<file path="config.mk">
export PLATFORM = ihp-sg13g2
export DESIGN_NAME = video_lock
export DESIGN_NICKNAME = d
export VERILOG_FILES = /design/src/rtl/video_pkg.sv /design/src/rtl/video_measure.sv /design/src/rtl/video_lock.sv
export SDC_FILE = /design/constraint.sdc
export NUM_CORES = 1
export LEC_CHECK = 0
export BUFFER_PORTS_ARGS = -buffer_cell sg13g2_buf_4
export CAP_MARGIN = 20
export CORE_MARGIN = 25
export CORE_UTILIZATION = 35
export DETAILED_ROUTE_END_ITERATION = 8
export GPL_ROUTABILITY_DRIVEN = 0
export MAX_ROUTING_LAYER = Metal4
export PLACE_DENSITY = 0.51
export SYNTH_ARGS = -nofsm -noshare
export SYNTH_HDL_FRONTEND = slang
export SYNTH_SLANG_ARGS = --single-unit
</file>
<file path="constraint.sdc">
create_clock -name clk_i -period 1.2 [get_ports clk_i]
set_input_delay 0.06 -clock clk_i [delete_from_list [all_inputs] [get_ports clk_i]]
set_output_delay 0.06 -clock clk_i [all_outputs]
set_load 0.02 [all_outputs]
</file>
<file path="src/rtl/video_pkg.sv">
// Shared definitions for the video lock qualifier: lock FSM states,
// default resolution constants and counter width helpers.
package video_pkg;

  localparam int DEFAULT_H_WIDTH     = 1920;
  localparam int DEFAULT_V_HEIGHT    = 1080;
  localparam int DEFAULT_LOCK_FRAMES = 2;

  typedef enum logic [1:0] {
    UNLOCKED,
    CHECK,
    WRITE,
    RUN
  } lock_state_e;

  // Width of a counter that must hold 0..limit+1 (one overflow code above the target).
  function automatic int cnt_width(input int limit);
    return $clog2(limit + 2);
  endfunction

endpackage

</file>
<file path="src/rtl/video_measure.sv">
// Frame timing measurement: vs/de edge detection, saturating pixel and line
// counters, sticky bad-frame flag and the partial-first-frame flag.
// With VIDEO_LOCK_STATS_EN defined, the raw line/frame measurements are exported.
module video_measure
  import video_pkg::*;
#(
  parameter int H_WIDTH  = DEFAULT_H_WIDTH,
  parameter int V_HEIGHT = DEFAULT_V_HEIGHT,
  localparam int HW = cnt_width(H_WIDTH),
  localparam int VW = cnt_width(V_HEIGHT)
) (
  input  logic          clk_i,
  input  logic          rst_i,
  input  logic          vs_i,
  input  logic          de_i,
  output logic          vs_rise,
  output logic          frame_good
`ifdef VIDEO_LOCK_STATS_EN
  ,
  output logic          stat_line_end,
  output logic [HW-1:0] stat_line_len,
  output logic [VW-1:0] stat_frame_lines
`endif
);

  localparam logic [HW-1:0] H_FULL = HW'(H_WIDTH);
  localparam logic [HW-1:0] H_OVER = HW'(H_WIDTH + 1);
  localparam logic [VW-1:0] V_FULL = VW'(V_HEIGHT);
  localparam logic [VW-1:0] V_OVER = VW'(V_HEIGHT + 1);

  logic          vs_r;
  logic          de_r;
  logic          first_r;
  logic          frame_bad;
  logic [HW-1:0] hcnt;
  logic [HW-1:0] hcnt_next;
  logic [VW-1:0] vcnt;
  logic [VW-1:0] vcnt_close;
  logic          de_rise;
  logic          line_end;
  logic          line_good;
  logic          line_bad;

  assign vs_rise   = vs_i & ~vs_r;
  assign de_rise   = de_i & ~de_r;
  assign line_end  = de_r & ~de_i;
  assign line_good = line_end & (hcnt == H_FULL);
  assign line_bad  = line_end & ~line_good;

  // Next pixel count inside a frame: restart on a new line, saturate one above the target.
  always_comb begin
    hcnt_next = hcnt;
    if (de_rise) begin
      hcnt_next = HW'(1);
    end else if (de_i && (hcnt != H_OVER)) begin
      hcnt_next = hcnt + HW'(1);
    end
  end

  // Line count including a good line that ends in this very cycle, saturating.
  always_comb begin
    vcnt_close = vcnt;
    if (line_good && (vcnt != V_OVER)) begin
      vcnt_close = vcnt + VW'(1);
    end
  end

  assign frame_good = ~first_r & ~frame_bad & ~line_bad & ~de_i & (vcnt_close == V_FULL);

`ifdef VIDEO_LOCK_STATS_EN
  assign stat_line_end    = line_end;
  assign stat_line_len    = hcnt;
  assign stat_frame_lines = vcnt_close;
`endif

  // Edge history and per-frame counters; everything restarts at each frame boundary.
  always_ff @(posedge clk_i or posedge rst_i) begin
    if (rst_i) begin
      vs_r      <= 1'b0;
      de_r      <= 1'b0;
      first_r   <= 1'b1;
      frame_bad <= 1'b0;
      hcnt      <= '0;
      vcnt      <= '0;
    end else begin
      vs_r <= vs_i;
      de_r <= de_i;
      if (vs_rise) begin
        first_r   <= 1'b0;
        frame_bad <= 1'b0;
        vcnt      <= '0;
        hcnt      <= de_i ? HW'(1) : '0;
      end else begin
        hcnt      <= hcnt_next;
        vcnt      <= vcnt_close;
        frame_bad <= frame_bad | line_bad | (hcnt_next == H_OVER);
      end
    end
  end

endmodule

</file>
<file path="src/rtl/video_lock.sv">
// Frame-timing qualifier in front of the DDR frame delayer. Enables writing
// after LOCK_FRAMES consecutive good frames and reading one frame later;
// any bad frame drops both enables at the next frame boundary.
// Optional feature macro: VIDEO_LOCK_STATS_EN adds meas_h_o, meas_v_o, drops_o.
module video_lock
  import video_pkg::*;
#(
  parameter int H_WIDTH     = DEFAULT_H_WIDTH,
  parameter int V_HEIGHT    = DEFAULT_V_HEIGHT,
  parameter int LOCK_FRAMES = DEFAULT_LOCK_FRAMES,
  localparam int HW = cnt_width(H_WIDTH),
  localparam int VW = cnt_width(V_HEIGHT)
) (
  input  logic          clk_i,
  input  logic          rst_i,
  input  logic          vs_i,
  input  logic          de_i,
  output logic          wen_o,
  output logic          ren_o,
  output logic          locked_o,
  output logic          bad_o
`ifdef VIDEO_LOCK_STATS_EN
  ,
  output logic [HW-1:0] meas_h_o,
  output logic [VW-1:0] meas_v_o,
  output logic [7:0]    drops_o
`endif
);

  localparam logic [3:0] LOCK_TARGET = 4'(LOCK_FRAMES);

  lock_state_e state;
  lock_state_e state_next;
  logic [3:0]  good_cnt;
  logic [3:0]  good_cnt_next;
  logic        vs_rise;
  logic        frame_good;

`ifdef VIDEO_LOCK_STATS_EN
  logic          stat_line_end;
  logic [HW-1:0] stat_line_len;
  logic [VW-1:0] stat_frame_lines;
`endif

  video_measure #(
    .H_WIDTH  (H_WIDTH),
    .V_HEIGHT (V_HEIGHT)
  ) u_measure (
    .clk_i            (clk_i),
    .rst_i            (rst_i),
    .vs_i             (vs_i),
    .de_i             (de_i),
    .vs_rise          (vs_rise),
    .frame_good       (frame_good)
`ifdef VIDEO_LOCK_STATS_EN
    ,
    .stat_line_end    (stat_line_end),
    .stat_line_len    (stat_line_len),
    .stat_frame_lines (stat_frame_lines)
`endif
  );

  // Lock decision, taken only when a frame closes.
  always_comb begin
    state_next    = state;
    good_cnt_next = good_cnt;
    if (vs_rise) begin
      if (!frame_good) begin
        state_next    = UNLOCKED;
        good_cnt_next = '0;
      end else begin
        case (state)
          UNLOCKED: begin
            good_cnt_next = 4'd1;
            state_next    = (LOCK_FRAMES == 1) ? WRITE : CHECK;
          end
          CHECK: begin
            good_cnt_next = good_cnt + 4'd1;
            if ((good_cnt + 4'd1) == LOCK_TARGET) begin
              state_next = WRITE;
            end
          end
          WRITE:   state_next = RUN;
          RUN:     state_next = RUN;
          default: state_next = UNLOCKED;
        endcase
      end
    end
  end

  // State and registered enables; they can only move on the cycle after a frame boundary.
  always_ff @(posedge clk_i or posedge rst_i) begin
    if (rst_i) begin
      state    <= UNLOCKED;
      good_cnt <= '0;
      wen_o    <= 1'b0;
      ren_o    <= 1'b0;
      bad_o    <= 1'b0;
    end else begin
      state    <= state_next;
      good_cnt <= good_cnt_next;
      wen_o    <= (state_next == WRITE) || (state_next == RUN);
      ren_o    <= (state_next == RUN);
      bad_o    <= vs_rise & ~frame_good;
    end
  end

  assign locked_o = wen_o;

`ifdef VIDEO_LOCK_STATS_EN
  // Last line length, last frame's good-line count and a saturating count of lock losses.
  always_ff @(posedge clk_i or posedge rst_i) begin
    if (rst_i) begin
      meas_h_o <= '0;
      meas_v_o <= '0;
      drops_o  <= '0;
    end else begin
      if (stat_line_end) begin
        meas_h_o <= stat_line_len;
      end
      if (vs_rise) begin
        meas_v_o <= stat_frame_lines;
      end
      if (vs_rise && !frame_good && ((state == WRITE) || (state == RUN)) && (drops_o != 8'hFF)) begin
        drops_o <= drops_o + 8'd1;
      end
    end
  end
`endif

endmodule
</file>
==> out/qor.csv, run 1 <==
metric;value;unit
# nets final;263;
register bit count reported by yosys;34;
Antenna Nets Post-Route;0;
crit path from;u_measure.hcnt[1]$_DFF_PP0_;
setup TNS;-0.6011;ns
fin crit period;1.272;ns
Pleak;0.3091;uW
Inserted Clock Buffers;9;
post-synth top area share;52.16;%
worst-skew pair later-pin latency;0.23;ns
Max Slew Vio Count;0;
n_diodes;0;
final instance area;3901;sq um
Max stage delay on crit path;0.19;ns
Final setup viols;15;
# clock sinks;34;
die height;145.5;um
DRT iter0 DRCs;113;
R2R Setup Slk;-0.07;ns
Syn Inst Count;191;
total track usage;5.511;%
status;finished, violations left;
Avg WL per Cell;21.50;um
element type at the critical path end;flop;
Area Overhead vs Synth;22.16;%
failing checks;negative setup slack;
well tap count;0;
Hold Startpoint;de_i;
Die Area;21180;sq um
CTS tree;done;
Worst EP arrival;1.36;ns
global-route wire length before repair;9612;um
top cells by area, synth;dfrbpq_1 (52%), xor2_1 (6.8%), nor2_1 (5.2%);
MaxCap Viol Count;0;
num ports;8;
Worst Path Required;1.29;ns
GRT Residual Overflow;0;
skew final;0.004687;ns
Setup CP Type;reg2reg;
startpoint types;flop;
vias per cell;5.811;
fin worst setup slack;-0.07220;ns
net count after synthesis;195;
Starting Density;37.04;%
cell taking the most area after synthesis;dfrbpq_1;
slew margin rel.;90.44;%
synth warn;1;
Rows;24;
initial antenna violation count;0;
hpwl dp;4329;um
final worst-path cycle share;106.0;%
Crit-path slowest cell;dfrbpq_2;
share of cells above drive strength 1;15.91;%
final hold violations;0;
post-synth cell types;28;
worst-case clock buffer depth;2;
RSZ-0062 raised after global routing;yes;
register area share after synthesis;52.16;%
port bufs;7;
Min Hold Slack;0.08717;ns
# DRC;0;
Power per Cell Area;576.3;nW/um^2
Root Buffer;buf_4;
max-fanout violation count;0;
Worst Max-Slew Pin Slew;0.2396;ns
Reg clk slew, reported paths;0.04;ns
TritonRoute pass-1 iters;4;
Post-Place Cell Area;3587;sq um
vias in the first global route;1583;
CP max FO;3;
worst IR drop on VDD;5.482;mV
fmax;786.0;MHz
crit path cell chain;or2_1 > nor4_2 > nand4_1 > nand3b_1 > nand2_1 > buf_1 > a21oi_1 > o21ai_1;
cell area after synthesis;3193;sq um
htree depth;3;
worst slack, placed;-0.1291;ns
Min-Delay Path Class;in2reg;
largest net degree at the start of global routing;9;
detailed-route via count;1534;
total wire length;5675;um
Die Width;145.5;um
Reg2Reg Launch Point;u_measure.hcnt[1]$_DFF_PP0_;
synthesized area per cell;16.72;sq um
Core Footprint;8622;sq um
final timing paths:
check,end,depth (start not counted)
worst max-delay path,good_cnt[3]$_DFFE_PP0P_,8
worst min-delay path,u_measure.hcnt[0]$_DFF_PP0_,3
worst max register to register,good_cnt[3]$_DFFE_PP0P_,8
worst min register to register,u_measure.first_r$_DFFE_PP1P_,1
max in group asynchronous,u_measure.vcnt[8]$_DFF_PP0_,4
min in group asynchronous,u_measure.hcnt[4]$_DFF_PP0_,2
worst max-delay path, delay by kind of cell, from the launching register on:
family                 cells  cell delay [ns]
and+or+nand+nor            5             0.71
AOI/OAI and AO/OA          2             0.16
buffers and inverters      1             0.08
DFF                        1             0.19
cell type report:
type                    count  area, sq um
clock buffers              10        137.9
repair buffers             60        522.5
multi-input cells         143         1479
inverters                  11        59.88
flip-flops and latches     34         1669
clock inverters             6        32.66
fillers                   531         4721
logic make-up after synthesis:
logic type	Yosys count	share of synthesized area, %
AO/OA/AOI/OAI	30	9.771
XOR/XNOR	18	8.182
buffers and inverters	14	2.557
flip-flops	34	52.16
AND/OR/NAND/NOR	95	27.33
synthesized netlist by cell type:
cell type  instances
and2_1             1
nand2_1           21
xnor2_1            3
inv_1             11
nor4_1             1
a21oi_1           12
nand2b_1           4
a22oi_1            2
nor2b_1            4
or3_1              2
a221oi_1           1
o21ai_1            7
and3_1             2
xor2_1            15
nor3_1             7
nor2_1            23
nand3b_1           4
nor4_2             1
dfrbpq_1          34
buf_1              3
and4_1             2
nand3_1           10
nand2_2            1
or2_1              2
nor3_2             3
a21oi_2            1
a21o_1             7
nand4_1            7
flip-flops by register name (all words and copies together) (netlist names):
register and cells:
u_measure.vs_r 1, u_measure.hcnt 11, ren_o 1, u_measure.de_r 1
state 2, u_measure.first_r 1, good_cnt 4, u_measure.vcnt 11
u_measure.frame_bad 1, bad_o 1
repair_timing:
action | CTS | global route
hold buffers | 2 | 0
setup buffers | 6 | 3
endpoints found under the setup margin | 21 | 23
resized for setup | 9 | 5
endpoints found under the hold margin | 2 | 0
pin swaps | 23 | 4
layer usage:
layer	vias up	GRT usage, %	wire, um
Metal1	827	-	-
Metal2	680	10.18	3144
Metal3	27	6.111	2411
Metal4	0	0.06427	119
Metal5	-	-	0
stage by stage:
stage | instances | util [%] | total power, uW
3_3_place_gp | 237 | 41.60 | 1670
2_1_floorplan | 191 | - | 1632
6_report | 264 | 45.24 | 2248
3_5_place_dp | 237 | 41.60 | 1673
4_1_cts | 261 | 44.80 | 2269
5_1_grt | 264 | 45.24 | 2335
cells in the final DEF, fill, tap and decap left out, types with 10 or more instances in the layout:
cell type,instances
nand2_1,16
xor2_1,15
buf_1,42
buf_2,10
nand3_1,10
buf_4,16
inv_1,17
dfrbpq_1,32
a21oi_1,10
nor2_1,22
power by group:
part / internal, uW / switching [uW]
sequential: 1550 / 9.14
combinational: 43.2 / 62.3
clock: 299 / 286
No activity file was read; power rests on OpenSTA's default activity.
==> run 2, diff against run 1 <==
- BUFFER_PORTS_ARGS: -buffer_cell sg13g2_buf_4 -> unset
- DONT_BUFFER_PORTS: unset -> 1
- PLACE_DENSITY: 0.51 -> 0.5
- REMOVE_ABC_BUFFERS: unset -> 1
==> run 2 against run 1 <==
Net effect:
- the flow still finishes with violations (negative setup slack)
- sequential cell count did not move
- combinational power decreased by 7%
- clock skew up 0.0038 ns
- wire length rose by 0.69%
- register-to-register slack got worse by 0.02 ns
- clock power down 1%
- critical path depth did not move
- non-clock buffer count is 2 lower
- total power decreased by 0.58%
- critical path type unchanged
- critical endpoint is now good_cnt[0]$_DFFE_PP0P_
==> out/qor.csv, run 2 (synthesis results as in run 1) <==
metric;value;unit;change
status;finished, violations left;;
failing checks;negative setup slack;;
logic gate share of total power;4.4;%;-0.3 points
Inserted Clock Buffers;9;;unchanged
Rows;24;;unchanged
CP max FO;3;;unchanged
Largest delay share family, worst path;simple AND/OR/NAND/NOR gates;;
fin worst setup slack;-0.09622;ns;-0.02402 ns
final hold violations;0;;unchanged
Final setup viols;21;;+6
final instance area;3832;sq um;-1.8%
Antenna Nets Post-Route;0;;unchanged
port bufs;0;;-7
Switching Power;361.3;uW;+1.2%
Worst EP arrival;1.37;ns;about the same
crit path cell chain;nand2_2 > nor4_2 > buf_1 > nand3_1 > or3_1 > a21oi_1 > a21oi_2 > a221oi_1;;
RSZ-0062 raised after global routing;yes;;
Die Width;145.5;um;unchanged
Max Slew Vio Count;0;;unchanged
largest registers;u_measure.hcnt (11), u_measure.vcnt (11), good_cnt (4);;
Reg2Reg Launch Point;u_measure.hcnt[8]$_DFF_PP0_;;
Reg clk slew, reported paths;0.04;ns;about the same
worst-skew pair later-pin latency;0.23;ns;about the same
placed insts;235;;-0.84%
most common cell after layout, fill and taps aside;buf_1;;
total track usage;5.583;%;+0.071 points
R2R Setup Slk;-0.1;ns;-0.02 ns
# nets final;261;;-0.76%
# DRC;0;;unchanged
detailed-route via count;1540;;+0.39%
Switching Fraction;16.16;%;+0.28 points
Worst Path Required;1.28;ns;about the same
fin crit period;1.296;ns;+0.02402 ns
Root Buffer;buf_4;;
fin cells;261;;-1.1%
Pleak;0.3079;uW;-0.41%
leading cell types in the layout, fill and taps excluded;buf_1 (50), dfrbpq_1 (34), nor2_1 (21);;
CTS tree;done;;
worst slack, placed;-0.1690;ns;-0.03988 ns
Bufs and invs on worst path;1;;unchanged
max-fanout violation count;0;;unchanged
Crit path depth;8;;unchanged
Area Overhead vs Synth;20.00;%;
Starting Density;37.04;%;unchanged
htree depth;3;;unchanged
Hold Startpoint;de_i;;
Setup CP Type;reg2reg;;
wire length on Metal4;157;um;+32%
WHS Path Cells;3;;unchanged
Post-Place Cell Area;3514;sq um;-2.0%
die height;145.5;um;unchanged
largest net degree at the start of global routing;9;;unchanged
Die Area;21180;sq um;unchanged
Clk pwr share;25.9;%;about the same
GRT Residual Overflow;0;;unchanged
DR WL Metal3;2471;um;+2.5%
share of cells above drive strength 1;11.11;%;-4.8 points
num ports;8;;unchanged
Internal Power;1874;uW;-0.91%
DRT iter0 DRCs;106;;-6.2%
Power per Cell Area;583.3;nW/um^2;+1.2%
# clock sinks;34;;unchanged
Min-Delay Path Class;in2reg;;
FILL cells;548;;+3.2%
setup TNS;-1.141;ns;-0.5402 ns
total wire length;5714;um;+0.69%
Crit-path slowest cell;dfrbpq_1;;
vias in the first global route;1623;;+2.5%
worst IR drop on VDD;5.128;mV;-6.5%
n_diodes;0;;unchanged
element type at the critical path end;flop;;
global-route wire length before repair;9554;um;-0.60%
hpwl dp;4183;um;-3.4%
Hold Path End;u_measure.hcnt[0]$_DFF_PP0_;;
TritonRoute pass-1 iters;4;;unchanged
Core Footprint;8622;sq um;unchanged
startpoint types;flop;;
Flop pwr share;69.7;%;+0.4 points
Worst Max-Slew Pin Slew;0.2970;ns;+0.05738 ns
fmax;771.5;MHz;-1.9%
Critical R2R Capture;good_cnt[0]$_DFFE_PP0P_;;
Avg WL per Cell;21.89;um;+1.8%
initial antenna violation count;0;;unchanged
well tap count;0;;unchanged
skew final;0.008531;ns;+0.003844 ns
vias per cell;5.900;;+1.5%
wl on Metal2;3085;um;-1.9%
Max stage delay on crit path;0.20;ns;about the same
slew margin rel.;88.15;%;-2.3 points
highest metal used;Metal4;;
worst-case clock buffer depth;2;;unchanged
final worst-path cycle share;108.0;%;+2.0 points
Layout Utilization;44.44;%;-0.80 points
MaxCap Viol Count;0;;unchanged
cells on worst reg2reg path;8;;unchanged
## run 2: cell types whose count changed in the layout (fill, tap and decap cells not counted), moves of 2 or more
| cell | previous run | this run |
|---|---|---|
| buf_2 | 10 | 5 |
| dfrbpq_1 | 32 | 34 |
| dfrbpq_2 | 2 | 0 |
| buf_1 | 42 | 50 |
| buf_4 | 16 | 9 |
## run 2: repair_timing
action                                  in CTS  in global routing
hold endpoints to repair                     3                  0
hold buffers                                 2                  0
gates resized for setup                     10                  4
setup buffers                                8                  4
endpoints found under the setup margin      22                 25
pin swaps                                   23                  7
## run 2: worst register-to-register path, stage by stage, from the launching register on
cell and delay, ns:
dfrbpq_1 0.20, nand2_2 0.07, nor4_2 0.18, buf_1 0.11, nand3_1 0.12, or3_1 0.17, a21oi_1 0.09, a21oi_2 0.10
a221oi_1 0.11
## run 2: worst max path at each step
stage                                           start                           end  slack [ns]
after detailed placement  u_measure.hcnt[1]$_DFF_PP0_       good_cnt[1]$_DFFE_PP0P_       -0.17
after global placement    u_measure.hcnt[1]$_DFF_PP0_            state[0]$_DFF_PP0_       -0.13
after floorplan           u_measure.hcnt[1]$_DFF_PP0_  u_measure.vcnt[10]$_DFF_PP0_       -0.06
after global routing      u_measure.hcnt[2]$_DFF_PP0_       good_cnt[0]$_DFFE_PP0P_       -0.19
final                     u_measure.hcnt[8]$_DFF_PP0_       good_cnt[0]$_DFFE_PP0P_        -0.1
after CTS                 u_measure.hcnt[2]$_DFF_PP0_       good_cnt[0]$_DFFE_PP0P_       -0.15
## run 2: final cells by class
cell class	count	area, sq um	area share [%]
Clock buffer	9	130.6	3.409
Clock inverter	6	32.66	0.8523
Inverter	11	59.88	1.563
Multi-Input combinational cell	143	1479	38.59
Sequential cell	34	1666	43.47
Timing Repair Buffer	58	464.5	12.12
## run 2: layer usage
layer	vias up	track usage [%]
Metal3	33	6.341
Metal1	817	-
Metal2	690	10.18
Metal4	0	0
Metal5	-	-
## run 2: stage by stage
stage	hold slack (ns)	power (uW)
floorplan	0.09223	1629
global placement	0.09333	1660
detailed placement	0.09345	1663
CTS	0.02765	2255
global route	0.02598	2332
finish	0.03459	2235
## run 2: power groups by stage
stage	combinational [uW]	clock, uW	sequential, uW
detailed placement	86.1	0	1580
CTS	95.9	602	1560
floorplan	51.2	0	1580
finish	98.8	579	1560
global route	112	662	1560
global placement	84.3	0	1580
==> run 3, diff against run 2 <==
- PLACE_DENSITY: 0.5 -> 0.48
- SKIP_LAST_GASP: unset -> 1
- clock period: 1.2 -> 1.65 ns (I/O delays scaled with it)
==> run 3 against run 2 <==
Net effect:
- the flow now finishes without violations
- register-to-register slack improved by 0.28 ns
- worst setup slack improved by 0.28 ns
- hold slack got worse by 0.026 ns
- sequential power decreased by 27%
- sequential cell count unchanged
- critical path depth decreased by 1
- via count decreased by 12%
- sequential share of layout area increased by 4.8 points
- clock power decreased by 30%
- combinational power decreased by 45%
- maximum frequency decreased by 11%
- critical endpoint is now u_measure.vcnt[10]$_DFF_PP0_
==> out/qor.csv, run 3 (synthesis results as in run 1) <==
metric;value;unit;change
hpwl dp;3726;um;-11%
CP max FO;6;;+3
Worst Path Required;1.75;ns;+0.47 ns
CTS tree;done;;
well tap count;0;;unchanged
total wire length;4953;um;-13%
GRT Residual Overflow;0;;unchanged
element type at the critical path end;flop;;
most frequent CP cell;nand3_1;;
fin crit period;1.462;ns;+0.1657 ns
# DRC;0;;unchanged
TritonRoute pass-1 iters;3;;-1
Worst EP arrival;1.56;ns;+0.19 ns
vias per cell;6.278;;+6.4%
Worst Max-Slew Pin Slew;0.2817;ns;-0.01526 ns
max-fanout violation count;0;;unchanged
FILL cells;555;;+1.3%
htree depth;3;;unchanged
slew margin rel.;88.76;%;+0.61 points
Setup Fix Bufs, Post-CTS;0;;-8
port bufs;0;;unchanged
Min-Delay Path Class;in2reg;;
Avg WL per Cell;22.93;um;+4.7%
RSZ-0062 raised after global routing;no;;
skew final;0.006162;ns;-0.002369 ns
Root Buffer;buf_4;;
Power per Cell Area;464.1;nW/um^2;-20%
Min Hold Slack;0.008132;ns;-0.02646 ns
n_diodes;0;;unchanged
Max stage delay on crit path;0.22;ns;+0.02 ns
Crit-path slowest cell;dfrbpq_1;;
Post-CTS Resized;0;;-10
# clock sinks;34;;unchanged
Die Width;145.5;um;unchanged
vias in the first global route;1498;;-7.7%
Pleak;0.3322;uW;+7.9%
final worst-path cycle share;88.60;%;-19 points
most common cell after layout, fill and taps aside;dfrbpq_1;;
Bufs and invs on worst path;0;;-1
worst-skew pair later-pin latency;0.23;ns;about the same
largest net degree at the start of global routing;9;;unchanged
detailed-route via count;1356;;-12%
DRT iter0 DRCs;64;;-40%
worst IR drop on VDD;2.377;mV;-54%
num ports;8;;unchanged
Inserted Clock Buffers;9;;unchanged
startpoint types;flop;;
Largest delay share family, worst path;simple AND/OR/NAND/NOR gates;;
fmax;684.0;MHz;-11%
total track usage;4.973;%;-0.61 points
largest registers;u_measure.hcnt (11), u_measure.vcnt (11), good_cnt (4);;
Antenna Nets Post-Route;0;;unchanged
Max Slew Vio Count;0;;unchanged
# hold bufs at CTS;2;;unchanged
MaxCap Viol Count;0;;unchanged
Rows;24;;unchanged
global-route wire length before repair;8575;um;-10%
# nets final;216;;-17%
Setup CP Type;reg2reg;;
die height;145.5;um;unchanged
Core Footprint;8622;sq um;unchanged
Hold Startpoint;de_i;;
Final setup viols;0;;-100%
final hold violations;0;;unchanged
Sequential Area;1666;sq um;unchanged
initial antenna violation count;0;;unchanged
Reg2Reg Launch Point;u_measure.hcnt[1]$_DFF_PP0_;;
crit path from;u_measure.hcnt[1]$_DFF_PP0_;;
footprint of the multi-input gates;1446;sq um;-2.2%
Die Area;21180;sq um;unchanged
status;finished clean;;
Reg clk slew, reported paths;0.04;ns;about the same
Area Overhead vs Synth;7.955;%;
Starting Density;37.04;%;unchanged
share of cells above drive strength 1;6.944;%;-4.2 points
worst-case clock buffer depth;2;;unchanged
setup TNS;0;ns;+1.141 ns
crit path cell chain;or2_1 > nor4_2 > nand3_1 > nor3_2 > nand3_1 > or3_1 > a21oi_1;;
leading cell types in the layout, fill and taps excluded;dfrbpq_1 (34), nor2_1 (23), nand2_1 (21);;
[run 3: layer usage]
metal   global-route usage, %  vias to the layer above  wire [um]
Metal3                  5.816                        4       2318
Metal5                      -                        -          0
Metal2                  8.847                      623       2626
Metal1                      -                      729          -
Metal4                      0                        0          9
[run 3: stage by stage]
| step | setup WS, ns | cells | utilization (%) | total power [uW] | instance area (sq um) |
|---|---|---|---|---|---|
| 6_report | 0.1881 | 216 | 39.98 | 1600 | 3447 |
| 5_1_grt | 0.02178 | 216 | 39.98 | 1659 | 3447 |
| 4_1_cts | 0.1817 | 216 | 39.98 | 1615 | 3447 |
| 3_5_place_dp | 0.2204 | 199 | 37.71 | 1203 | 3251 |
| 3_3_place_gp | 0.2483 | 199 | 37.71 | 1202 | 3251 |
| 2_1_floorplan | 0.3865 | 188 | - | 1184 | 3172 |
[run 3: final timing paths]
check	endpoint	slack (ns)	cells past startpoint
max	u_measure.vcnt[10]$_DFF_PP0_	0.19	7
min	u_measure.hcnt[0]$_DFF_PP0_	0.008	2
max reg2reg	u_measure.vcnt[10]$_DFF_PP0_	0.19	7
min reg2reg	u_measure.first_r$_DFFE_PP1P_	0.31	1
max in group asynchronous	u_measure.hcnt[7]$_DFF_PP0_	1.03	3
min in group asynchronous	u_measure.vcnt[10]$_DFF_PP0_	0.10	1
[run 3: power by group]
group	internal, uW	switching, uW
Combinational	20.4	34.3
Sequential	1130	12.4
Clock	210	197
Total	1360	243
[run 3: final cells by class]
cell class	instances	area share [%]
flip-flops and latches	34	48.32
multi-input cells	143	41.95
clock buffers	9	3.789
repair buffers	13	3.263
inverters	11	1.737
clock inverters	6	0.9474
